### config.mk
export PLATFORM = asap7
export DESIGN_NAME = encod_scan
export DESIGN_NICKNAME = d
export VERILOG_FILES = /design/src/rtl/encod_pkg.sv /design/src/rtl/encod_prio8.sv /design/src/rtl/encod_scan.sv
export SDC_FILE = /design/constraint.sdc
export NUM_CORES = 1
export LEC_CHECK = 0
export BUFFER_PORTS_ARGS = -buffer_cell BUFx2_ASAP7_75t_R
export CAP_MARGIN = 10
export CORE_ASPECT_RATIO = 2
export CORE_MARGIN = 1
export CORE_UTILIZATION = 40
export CORNER = BC
export CTS_CLUSTER_SIZE = 12
export DETAILED_ROUTE_END_ITERATION = 7
export PLACE_DENSITY = 0.68
export SLEW_MARGIN = 20
export SYNTH_ARGS = -nofsm -noshare
export SYNTH_HDL_FRONTEND = slang
export SYNTH_SLANG_ARGS = --single-unit
### constraint.sdc
# times in ps, capacitances in fF
create_clock -name clk -period 300 [get_ports clk]
set_input_delay 60 -clock clk [delete_from_list [all_inputs] [get_ports clk]]
set_output_delay 60 -clock clk [all_outputs]
set_load 1 [all_outputs]
### src/rtl/encod_pkg.sv
// Shared types, widths and popcount helper for the sequential 8-to-3 encoder.
// Pure package: no logic, no latency, no flow control.
package encod_pkg;

  localparam int VEC_W = 8;
  localparam int IDX_W = 3;
  localparam int CNT_W = 4;

  typedef enum logic {
    IDLE = 1'b0,
    EMIT = 1'b1
  } state_e;

  function automatic logic [CNT_W-1:0] popcount(input logic [VEC_W-1:0] v);
    logic [CNT_W-1:0] cnt;
    cnt = '0;
    for (int i = 0; i < VEC_W; i++) begin
      cnt = cnt + CNT_W'(v[i]);
    end
    return cnt;
  endfunction

endpackage

### src/rtl/encod_prio8.sv
// Combinational 8:3 priority encoder returning the chosen index and the vector with it cleared.
// Zero latency; no flow control (pure function of vec).
module encod_prio8
  import encod_pkg::*;
#(
  parameter bit MSB_FIRST = 1'b0
) (
  input  logic [VEC_W-1:0] vec,
  output logic [IDX_W-1:0] idx,
  output logic             any,
  output logic [VEC_W-1:0] clr
);

  // Later loop iterations override earlier ones, so the walk direction picks the winner.
  always_comb begin
    idx = '0;
    any = |vec;
    if (MSB_FIRST) begin
      for (int i = 0; i < VEC_W; i++) begin
        if (vec[i]) idx = IDX_W'(i);
      end
    end else begin
      for (int i = VEC_W - 1; i >= 0; i--) begin
        if (vec[i]) idx = IDX_W'(i);
      end
    end
    clr = vec & ~(VEC_W'(1) << idx);
  end

endmodule

### src/rtl/encod_scan.sv
// Accepts a multi-hot vector and emits one set-bit index per beat; first beat the cycle after accept.
// Output stalls hold all state; a new vector is taken on the same edge as the last beat leaves.
module encod_scan
  import encod_pkg::*;
#(
  parameter bit MSB_FIRST = 1'b0
) (
  input  logic             clk,
  input  logic             rst_n,
  input  logic             in_valid,
  output logic             in_ready,
  input  logic [VEC_W-1:0] in_vec,
  output logic             out_valid,
  input  logic             out_ready,
  output logic [IDX_W-1:0] out_idx,
  output logic             out_last,
  output logic             out_zero,
  output logic [CNT_W-1:0] out_total
);

  state_e           state_q, state_d;
  logic [VEC_W-1:0] rem_q, rem_d;
  logic [IDX_W-1:0] idx_q, idx_d;
  logic             last_q, last_d;
  logic             zero_q, zero_d;
  logic [CNT_W-1:0] total_q, total_d;

  logic             xfer;
  logic             accept;
  logic [VEC_W-1:0] enc_in;
  logic [IDX_W-1:0] enc_idx;
  logic             enc_any;
  logic [VEC_W-1:0] enc_clr;

  assign out_valid = (state_q == EMIT);
  assign xfer      = out_valid & out_ready;
  assign in_ready  = (state_q == IDLE) | (xfer & last_q);
  assign accept    = in_valid & in_ready;

  // One shared encoder: fresh vector on accept, otherwise the remaining bits.
  assign enc_in = accept ? in_vec : rem_q;

  encod_prio8 #(.MSB_FIRST(MSB_FIRST)) u_prio (
    .vec (enc_in),
    .idx (enc_idx),
    .any (enc_any),
    .clr (enc_clr)
  );

  always_comb begin
    state_d = state_q;
    rem_d   = rem_q;
    idx_d   = idx_q;
    last_d  = last_q;
    zero_d  = zero_q;
    total_d = total_q;
    if (accept) begin
      state_d = EMIT;
      rem_d   = enc_clr;
      idx_d   = enc_idx;
      total_d = popcount(in_vec);
      last_d  = (total_d <= CNT_W'(1));
      zero_d  = ~enc_any;
    end else if (xfer) begin
      if (!last_q) begin
        rem_d  = enc_clr;
        idx_d  = enc_idx;
        last_d = ~|enc_clr;
      end else begin
        state_d = IDLE;
      end
    end
  end

  always_ff @(posedge clk) begin
    if (!rst_n) begin
      state_q <= IDLE;
      rem_q   <= '0;
      idx_q   <= '0;
      last_q  <= 1'b0;
      zero_q  <= 1'b0;
      total_q <= '0;
    end else begin
      state_q <= state_d;
      rem_q   <= rem_d;
      idx_q   <= idx_d;
      last_q  <= last_d;
      zero_q  <= zero_d;
      total_q <= total_d;
    end
  end

  assign out_idx   = idx_q;
  assign out_last  = last_q;
  assign out_zero  = zero_q;
  assign out_total = total_q;

endmodule

Yosys cells after proc, flatten, opt, wreduce, memory -nomap -nowiden
Index checks and enable logic that the tools add are counted.
Storage, ports and cells
  register bits: 18
  latch bits: 0
  memory bits (writable): 0
  memory bits (read-only): 0
  bits of input ports: 12
  output and inout bits: 11
  word-level logic and storage cells: 52
  memories: 0
Operators by class
  add/sub/neg operators: 7
  multiply operators: 0
  div/mod/pow operators: 0
  magnitude comparators: 1
  equality and inequality tests: 1
  shifts and indexed selects: 1
  multiplexer cells: 21
  bitwise operators: 8
  reduce and logical (&&, ||, !) cells: 7
Operators with widths (number)
  $mux 3: 11
  $mux 8: 4
  $add 4x1->4: 4
  $reduce_or 8->1: 2
  $and 8x8->8: 1
  $not 8->8: 1
  $shl 1x3->8 const A: 1
  $mux 1: 6
  $add 3x1->4: 1
  $le 4x1->1 const B: 1
  $reduce_and 2->1: 2
  $reduce_bool 2->1: 2
  $add 2x1->3: 1
  $and 1x1->1: 3
  $add 1x1->2: 1
  $ne 2x1->1 const B: 1
  $not 1->1: 2
  $logic_not 1->1: 1
  $or 1x1->1: 1

Logic depth before layout (Yosys ltp)
Gate-level depths: netlist of run 1.
  word-level depth: 21
  mapped depth: 10
  mapped depth without buffers: 10

Modules after synthesis
A second synthesis of run 1 with hierarchy kept.
Second synthesis, totals
  cell total of the unflattened synthesis: 161
  area total of the unflattened synthesis: 18.283 um^2
Modules (own cells, without submodules)
  encod_scan: instances 1, cells each 131, area each 15.615 um^2, seq. area each 5.249 um^2
  encod_prio8: instances 1, cells each 30, area each 2.668 um^2, seq. area each 0.000 um^2

Worst setup path before layout of run 1
No wires, ideal clock.
  kind: in2reg
  from: input in_vec[1]
  to: register total_q[2], in the netlist out_total[2]
  setup time: 10.1 ps
  arrival: 321.0 ps
  setup slack: -31.1 ps
  cell stages on the path: 10
  cell sequence: INVx1 -> FAx1 -> FAx1 -> INVx1 -> FAx1 -> FAx1 -> AND4x1 -> INVx1 -> AO21x1 -> OA211x2
On the way
  word-level cells in the longest chain between the ends: 7
Ends and longest elaborated chain
  from (decl): line encod_scan.sv:12  | input logic [VEC_W-1:0] in_vec,
  $add 1x1->2: line encod_pkg.sv:18  | cnt = cnt + CNT_W'(v[i]);
  $add 2x1->3: line encod_pkg.sv:18
  $add 3x1->4: line encod_pkg.sv:18
  $add 4x1->4 (4 in a row): line encod_pkg.sv:18
  to (signal assigned): line encod_scan.sv:89  | total_q <= total_d;
  to (decl): line encod_scan.sv:26  | logic [CNT_W-1:0] total_q, total_d;
Every way passes these cells.
A chain may end at the register's enable or synchronous reset.

Final worst setup path of run 1
  from: input in_vec[1]
  to: register total_q[1], in the netlist out_total[1]
The elaborated chain is that of the path after synthesis.

==> reports/summary.txt, run 1 <==
Adder-cell share of the synthesized area = 4.95%
Critical Path, Cell by Cell = BUFx12f, INVx8, FAx1, FAx1, INVx1, FAx1, FAx1, BUFx3, BUFx6f, XNOR2x2, NAND2x1, OA211x2
Overall Power = 301 µW
Dpl ws = -56.1 ps
Avg Inst Size Synth = 0.117 µm²
Total negative slack = -27.6 ps
Cell mode on critical path = FAx1
Critical path peak fanout = 3
CTS Buf Count = 3
ANT nets after route = 0
M3 WL = 257 µm
Pwr dens = 12300 nW/µm²
Ys flop type = DFFHQNx1
Initial DRC count = 42
Slew HR = 77.6%
Final critical-path setup slack = -11.3 ps
Ys Warns = 1
Run status = complete, but fails checks
Crit path DAT = 337 ps
Hold Crit Start = out_zero
Fin crit period = 311 ps
WL final = 433 µm
Largest net degree at the start of global routing = 17
Residual DRC count = 0
Register Area = 4.96 µm²
Clock power frac = 15.0%
Core ar. = 45.9 µm²
FF+latch count, synth = 17
Fin cells = 264
Most area-hungry cell type in the Yosys netlist = DFFHQNx1
Critical R2R Launch = out_valid
Reg2reg path depth = 7
Seq/Total Area, Yosys = 25.9%
Worst hold path cell count = 2
Worst hold path type = reg2reg
PortBufs = 22
CP startpoint kind = input port
Slowest CP cell = FAx1
Post-synth ARST share = 0%
Total vias in the final route = 1552
Initial Util = 41.7%
Worst-Skew Late Latency = 33 ps
Max_cap viols = 0
Worst Path Buf+Inv = 5
Dominant cells by area after synthesis = DFFHQNx1, NAND2x1, OA211x2
Synth Cell Area = 19.2 µm²
M2 WL = 127 µm
CTS tree = done
Global placement routability congestion = 0.565
Worst R2R End = out_last
Clock buffer depth = 2
Hold Buf Count CTS = 0
Total GRT Usage = 6.68%
Hold slack = 48.7 ps
Compound-Gate Fraction of Synth Area = 31.4%
CP endpoint kind = flop
Xor-xnor portion of the synthesized cell area = 1.67%
Reg clk slew, reported paths = 22 ps
Footprint of the multi-input gates = 12.1 µm²
NetSw = 106 µW
DP Area = 23.5 µm²
Internal = 195 µW
DP Cell Count = 258
Clock root buffer = BUFx2
Simple-Gate Fraction of Synth Area = 25.2%
Period Utilization, post-route = 104%
Sw frac = 35.1%
Hold path endpoint = out_zero
Fillcell total = 264
Cell count after synthesis = 164
Critical Path RT = 326 ps
Flop-to-flop setup slack = 46 ps
Synthesized Nets = 180
Final count of hold timing violations = 0
Crit path kind = in2reg
# diodes = 0
Share of layout cells above drive strength 1 = 40.7%
Die Y = 11.8 µm
Clock Skew = 2.46 ps
Area grow syn2layout = 27.6%
H-tree depth = 1
I/O pins = 23
Final Core Density = 53.2%
Die Area = 81.2 µm²
RSZ-0062 raised after global routing = true
Final Cell Area = 24.5 µm²
Fmax achieved = 3210 MHz
Row count = 35
Final Max Tran Viols = 0
# nets final = 211
Vias per cell = 5.88
Sequential power share = 34.9%
Detail Placement HPWL = 361 µm
Clk sinks = 17
First-pass GRT wire length = 695 µm
Drt first pass iters = 4
Routed wl M4 = 33 µm
Leakage = 14.5 nW
Post-detailed-route wirelength per cell = 1.64 µm
Die Width = 6.89 µm
Max stage delay on crit path = 46 ps
Vias in the first global route = 1579
Grt total ovfl = 0
Synth top area share = 25.9%
Setup Viol. Count Final = 4
Synth unique cells = 31
Comb pwr share = 50.1%
Slew @ Worst Pin = 71.7 ps
Failing checks = setup timing
Worst vdd ir = 3430 µV
Main combinational cell family by area after synthesis = compound AO/OA/AOI/OAI gates
Top Family by Delay on Critical Path = adder cells
==> timing repair <==
| item | in CTS | in global routing |
|---|---|---|
| setup endpoints to repair | 4 | 5 |
| setup buffers | 2 | 0 |
| resized for setup | 13 | 1 |
| endpoints found under the hold margin | 0 | 0 |
| pin swaps | 9 | 0 |
==> worst max path at each step <==
stage	startpoint	end	slack, ps	depth (start not counted)
floorplan	in_vec[0]	out_total[2]	-21	10
global placement	in_vec[1]	out_total[1]	-43	12
detailed placement	in_vec[1]	out_total[2]	-56	12
CTS	in_vec[1]	out_total[1]	-13	12
global route	in_vec[1]	out_total[2]	-21	12
finish	in_vec[1]	out_total[1]	-11	12
==> placed cells by master, fill, tap and decap left out, types with 2 or more instances in the layout <==
cell type	synthesis	layout
INVx1	26	23
BUFx2	5	23
DFFHQNx1	17	17
NAND2x1	16	16
AO21x1	13	13
BUFx3	0	11
OA211x2	10	10
OA21x2	8	8
AND3x1	7	7
NOR2x1	7	7
AND2x2	6	6
AOI21x1	5	5
OA22x2	5	5
AO221x1	4	4
OR3x1	4	4
AND4x1	4	4
FAx1	4	4
BUFx12f	0	3
INVx8	0	2
OAI21x1	2	2
OR4x1	2	2
OR5x1	2	2
AND5x1	2	2
OAI22x1	2	2
XNOR2x2	2	2
==> cell families (layout without fill, tap and decap cells) <==
family | Yosys count | count (layout)
xor gates and xnor gates | 2 | 2
and+or+nand+nor | 52 | 52
DFF | 17 | 17
AOI/OAI and AO/OA | 52 | 52
adders and majority gates | 5 | 5
buffers and inverters | 36 | 66
==> power groups by stage <==
stage	Clock (mW)	Combinational (mW)	Sequential (mW)
after floorplan	0	0.110	0.107
after global placement	0	0.139	0.109
after detailed placement	0	0.141	0.109
after CTS	0.0457	0.150	0.105
after global routing	0.0479	0.157	0.106
final	0.0453	0.151	0.105
==> final cells by class <==
class	instances	area share, %
well taps	70	8.35
multi-input cells	111	49.6
inverters	28	7.22
clock buffers	4	1.19
repair buffers	34	13.4
flip-flops and latches	17	20.3
==> cells in the mapped netlist, drive strengths merged (4+ instances only) <==
library cell and count:
NOR2 7, AND3 7, INV 28, OA22 5, FA 4, AOI21 5, AND2 6, AO21 14
AO221 4, BUF 8, NAND2 16, OA21 8, OA211 10, DFFHQN 17, OR3 5, AND4 5
==> registers in the layout (all words and copies together) (netlist names) <==
signal / count
out_zero: 1
rem_q: 7
out_last: 1
out_total: 4
out_valid: 1
out_idx: 3
==> layer usage <==
| layer | track usage, % | vias up | share of wire (%) |
|---|---|---|---|
| M1 | - | 625 | - |
| M2 | 10.9 | 830 | 29 |
| M3 | 16.9 | 77 | 59 |
| M4 | 1.90 | 20 | 7.6 |
| M5 | 2.14 | 0 | 3.5 |
| M6 | 0 | 0 | 0 |
| M7 | 0 | - | 0 |
==> worst reg2reg max path: cells and delay by family (launching register included) <==
family	cells	stage delay, ps
simple gates	2	54
flops	1	60
buf+inv	1	27
compound gates	3	86
fa+ha+maj	1	21
Power figures use the tool's default switching activity.
==> run 2: changes to the inputs <==
- PLACE_DENSITY: 0.68 -> 0.72
==> run 2 against run 1 <==
  * Sequential share of layout area up 0.22 points
  * The run still ends with setup timing unresolved
  * Combinational power about the same
  * Register-to-register slack better by 9 ps
  * Maximum frequency up 2.1%
  * Global-route usage down 0.40 points
  * Critical path type unchanged
  * Final area down 1.1%
  * Hold slack better by 0.079 ps
  * Largest cell class unchanged
  * Routed wire length down 6.0%
  * Worst setup slack better by 6.4 ps
  * First-iteration DRC count down 29%
  * Clock skew up 0.16 ps
  * Critical path depth unchanged
==> reports/summary.txt, run 2 (synthesis gave the netlist of run 1 again) <==
Area grow syn2layout = 26.3%
RSZ-0062 raised after global routing = true
Max_cap viols = 0
CP endpoint kind = flop
Initial DRC count = 30
Total negative slack = -8.50 ps
Clock power frac = 15.1%
Worst R2R End = out_last
Worst setup path end = out_total[1]
Hold Buf Count CTS = 0
Period Utilization, post-route = 102%
WL final = 407 µm
Crit path kind = in2reg
Critical path peak fanout = 3
First-pass GRT wire length = 665 µm
Worst hold path type = reg2reg
DP Cell Count = 257
Comb pwr share = 49.8%
# diodes = 0
ANT nets after route = 0
Crit path from = in_vec[1]
Row count = 35
CTS tree = done
Leakage = 14.4 nW
Worst Path Buf+Inv = 5
Fin cells = 263
Final Max Tran Viols = 0
Sequential power share = 35.1%
Vias in the first global route = 1538
Cell mode on critical path = FAx1
Vias per cell = 5.93
Drt first pass iters = 4
Slew HR = 77.7%
Largest reg by FF count = rem_q
Fin crit period = 305 ps
Post-detailed-route wirelength per cell = 1.55 µm
Routed wl M4 = 28 µm
Max FFs per register = 7
Flop-to-flop setup slack = 56 ps
Clock Skew = 2.61 ps
Sw frac = 34.8%
Run status = complete, but fails checks
Critical R2R Launch = out_valid
Final Core Density = 52.7%
Slew @ Worst Pin = 71.3 ps
PortBufs = 22
Total GRT Usage = 6.28%
Final count of hold timing violations = 0
Share of layout cells above drive strength 1 = 40.4%
Total vias in the final route = 1560
Worst vdd ir = 3690 µV
H-tree depth = 1
Max stage delay on crit path = 49 ps
Reg2reg path depth = 7
Detail Placement HPWL = 336 µm
DP Area = 23.4 µm²
CTS Buf Count = 3
Most frequent cells in the layout = INVx1, BUFx2, DFFHQNx1
M2 WL = 128 µm
Final Cell Area = 24.2 µm²
Fmax achieved = 3280 MHz
# nets final = 210
Clk sinks = 17
Overall Power = 300 µW
Initial Util = 41.7%
Top Family by Delay on Critical Path = adder cells
Critical Path RT = 326 ps
Worst-Skew Late Latency = 33 ps
CP startpoint kind = input port
Internal = 196 µW
Die Area = 81.2 µm²
Dpl ws = -48.2 ps
Setup Viol. Count Final = 2
Global placement routability congestion = 0.540
Reg clk slew, reported paths = 22 ps
Pwr dens = 12400 nW/µm²
Fillcell total = 270
Grt total ovfl = 0
Crit path DAT = 331 ps
Die Y = 11.8 µm
Critical Path, Cell by Cell = BUFx12f, INVx8, FAx1, FAx1, INVx1, FAx1, FAx1, BUFx3, BUFx6f, XNOR2x2, NAND2x1, OA211x2
Hold slack = 48.8 ps
Crit path depth = 12
Failing checks = setup timing
M3 WL = 235 µm
Die Width = 6.89 µm
Final critical-path setup slack = -4.88 ps
Residual DRC count = 0
Largest net degree at the start of global routing = 23
Core ar. = 45.9 µm²
I/O pins = 23
Slowest CP cell = FAx1
NetSw = 104 µW
Clock root buffer = BUFx2
Clock buffer depth = 2
-- run 2: power by group through the flow --
stage	logic (mW)	clock network, mW	registers [mW]
2_1_floorplan	0.110	0	0.107
3_5_place_dp	0.140	0	0.109
6_report	0.149	0.0452	0.105
4_1_cts	0.146	0.0453	0.105
5_1_grt	0.155	0.0482	0.106
3_3_place_gp	0.138	0	0.109
-- run 2: timing repair --
action | 4_1_cts | 5_1_grt
endpoints found under the setup margin | 2 | 4
cloned | 0 | 0
resized for setup | 14 | 1
setup buffers | 0 | 2
pin swaps | 6 | 6
-- run 2: worst min path at each step --
stage                     startpoint  endpoint  depth (start not counted)
after floorplan             out_zero  out_zero                          2
after global placement      out_zero  out_zero                          2
after detailed placement    out_zero  out_zero                          2
after CTS                   out_zero  out_zero                          2
after global routing        out_zero  out_zero                          2
final                       out_zero  out_zero                          2
-- run 2: cell type report --
type,instances,area [µm²],share of cell area (%)
flip-flops and latches,17,4.96,20.5
clock buffers,4,0.292,1.21
inverters,28,1.59,6.57
well taps,70,2.04,8.44
multi-input cells,111,12.1,50.1
repair buffers,33,3.19,13.2
-- run 2: tightest hold or removal path, delay by kind of cell (launching register included) --
kind	cells	cell delay (ps)
flops	1	42
simple gates	1	13
compound gates	1	7
-- run 2: routing by layer --
metal  global-route usage [%]  part of all wire [%]  vias up
M3                       15.5                    58       84
M1                          -                     -      623
M6                          0                     0        0
M5                       1.99                   3.4        0
M7                          0                     0        -
M2                       10.7                    31      834
M4                       1.80                   6.9       19
==> run 3: changes to the inputs <==
- CORE_UTILIZATION: 40 -> 51
- GPL_TIMING_DRIVEN: not set -> 0
- PLACE_DENSITY: 0.72 -> 0.86
==> run 3 against run 2 <==
  * The run now ends clean
  * Worst setup slack improved by 9.7 ps
  * Critical endpoint is now out_total[2]
  * Core utilization rose by 15 points
  * Final area fell by 0.78%
  * Highest routed layer unchanged
==> reports/summary.txt, run 3 (synthesis gave the netlist of run 1 again) <==
RSZ-0062 raised after global routing = true
Detail Placement HPWL = 348 µm
Slew HR = 83.9%
Fillcell total = 195
Dpl ws = -61.7 ps
Clock buffer depth = 2
Worst hold path type = in2reg
CP startpoint kind = input port
ANT nets after route = 0
Largest net degree at the start of global routing = 11
Global placement routability congestion = 0.539
Drt first pass iters = 4
Setup Viol. Count Final = 0
Total GRT Usage = 7.91%
Worst-Skew Late Latency = 32 ps
Core ar. = 35.7 µm²
Fin crit period = 295 ps
Flop-to-flop setup slack = 72 ps
Pwr dens = 12100 nW/µm²
Most common cell after layout, fill and taps aside = BUFx2
Critical path peak fanout = 5
Leakage = 14.3 nW
Reg clk slew, reported paths = 21 ps
Row count = 31
Fmax achieved = 3390 MHz
Period Utilization, post-route = 98.4%
# diodes = 0
I/O pins = 23
Hold slack = 48.2 ps
CTS tree = done
First-pass GRT wire length = 684 µm
Die Y = 10.7 µm
Share of layout cells above drive strength 1 = 39.8%
Area grow syn2layout = 25.3%
Crit path DAT = 328 ps
Most frequent cells in the layout = BUFx2, INVx1, DFFHQNx1
CTS Buf Count = 3
Initial DRC count = 32
WL final = 418 µm
Hold Buf Count CTS = 0
Routed wl M4 = 27 µm
Vias in the first global route = 1594
Final critical-path setup slack = 4.82 ps
M3 WL = 253 µm
Clk sinks = 17
Footprint of the multi-input gates = 12.1 µm²
Initial Util = 53.7%
PortBufs = 22
Die Width = 6.33 µm
Run status = finished, final reports clean
Total vias in the final route = 1574
CP endpoint kind = flop
Worst vdd ir = 4220 µV
Crit path kind = in2reg
Clock Skew = 2.44 ps
Slew @ Worst Pin = 51.6 ps
Post-detailed-route wirelength per cell = 1.65 µm
M2 WL = 121 µm
Critical Path RT = 333 ps
Residual DRC count = 0
Final count of hold timing violations = 0
Final Max Tran Viols = 0
Largest reg by FF count = rem_q
Grt total ovfl = 0
H-tree depth = 1
Vias per cell = 6.22
# nets final = 208
Max_cap viols = 0
Max FFs per register = 7
Clock root buffer = BUFx2
Die Area = 67.5 µm²
Register Area = 4.96 µm²
==> run 3: power by group <==
group	internal (mW)	total [mW]	switching, mW
Clock	0.0178	0.0448	0.0270
Combinational	0.0717	0.141	0.0691
Sequential	0.0979	0.105	0.00670
Total	0.187	0.290	0.103
==> run 3: cell type report <==
| class | instances | area share (%) |
|---|---|---|
| Timing Repair Buffer | 23 | 9.42 |
| Sequential cell | 17 | 20.7 |
| Buffer | 8 | 3.34 |
| Tap cell | 62 | 7.53 |
| Inverter | 28 | 7.35 |
| Clock buffer | 4 | 1.22 |
| Multi-Input combinational cell | 111 | 50.5 |
==> run 3: layer usage <==
| layer | part of all wire [%] | GRT usage, % |
|---|---|---|
| M7 | 0 | 0 |
| M6 | 0 | 0 |
| M5 | 3.6 | 2.93 |
| M4 | 6.5 | 2.07 |
| M3 | 61 | 20.1 |
| M2 | 29 | 12.5 |
==> run 3: worst max-delay path, stage by stage <==
cell,delay (ps)
BUFx12f,11
INVx8,5
FAx1,38
FAx1,46
INVx1,14
FAx1,25
FAx1,38
BUFx3,20
AND4x1,23
INVx1,7
AO21x1,14
OA211x2,25
==> run 3: worst paths after layout <==
path	cells after the start	from	to
min reg2reg	3	out_idx[0]	out_idx[0]
min	3	rst_n	out_idx[0]
max	12	in_vec[0]	out_total[2]
max reg2reg	8	out_valid	out_last
==> run 3: per-stage QoR <==
stage | util (%) | setup TNS, ps | cell area (µm²) | instances | total power [mW]
2_1_floorplan | - | -40.4 | 19.8 | 164 | 0.216
3_3_place_gp | 65.0 | -226 | 23.2 | 248 | 0.239
3_5_place_dp | 65.0 | -235 | 23.2 | 248 | 0.241
4_1_cts | 67.2 | -1.14 | 24.0 | 253 | 0.290
5_1_grt | 67.2 | -6.20 | 24.0 | 253 | 0.299
6_report | 67.2 | 0 | 24.0 | 253 | 0.290
==> run 3: what timing repair did <==
action / 4_1_cts / 5_1_grt
setup buffers: 1 / 0
endpoints found under the setup margin: 3 / 3
pin swaps: 6 / 4
gates resized for setup: 13 / 0
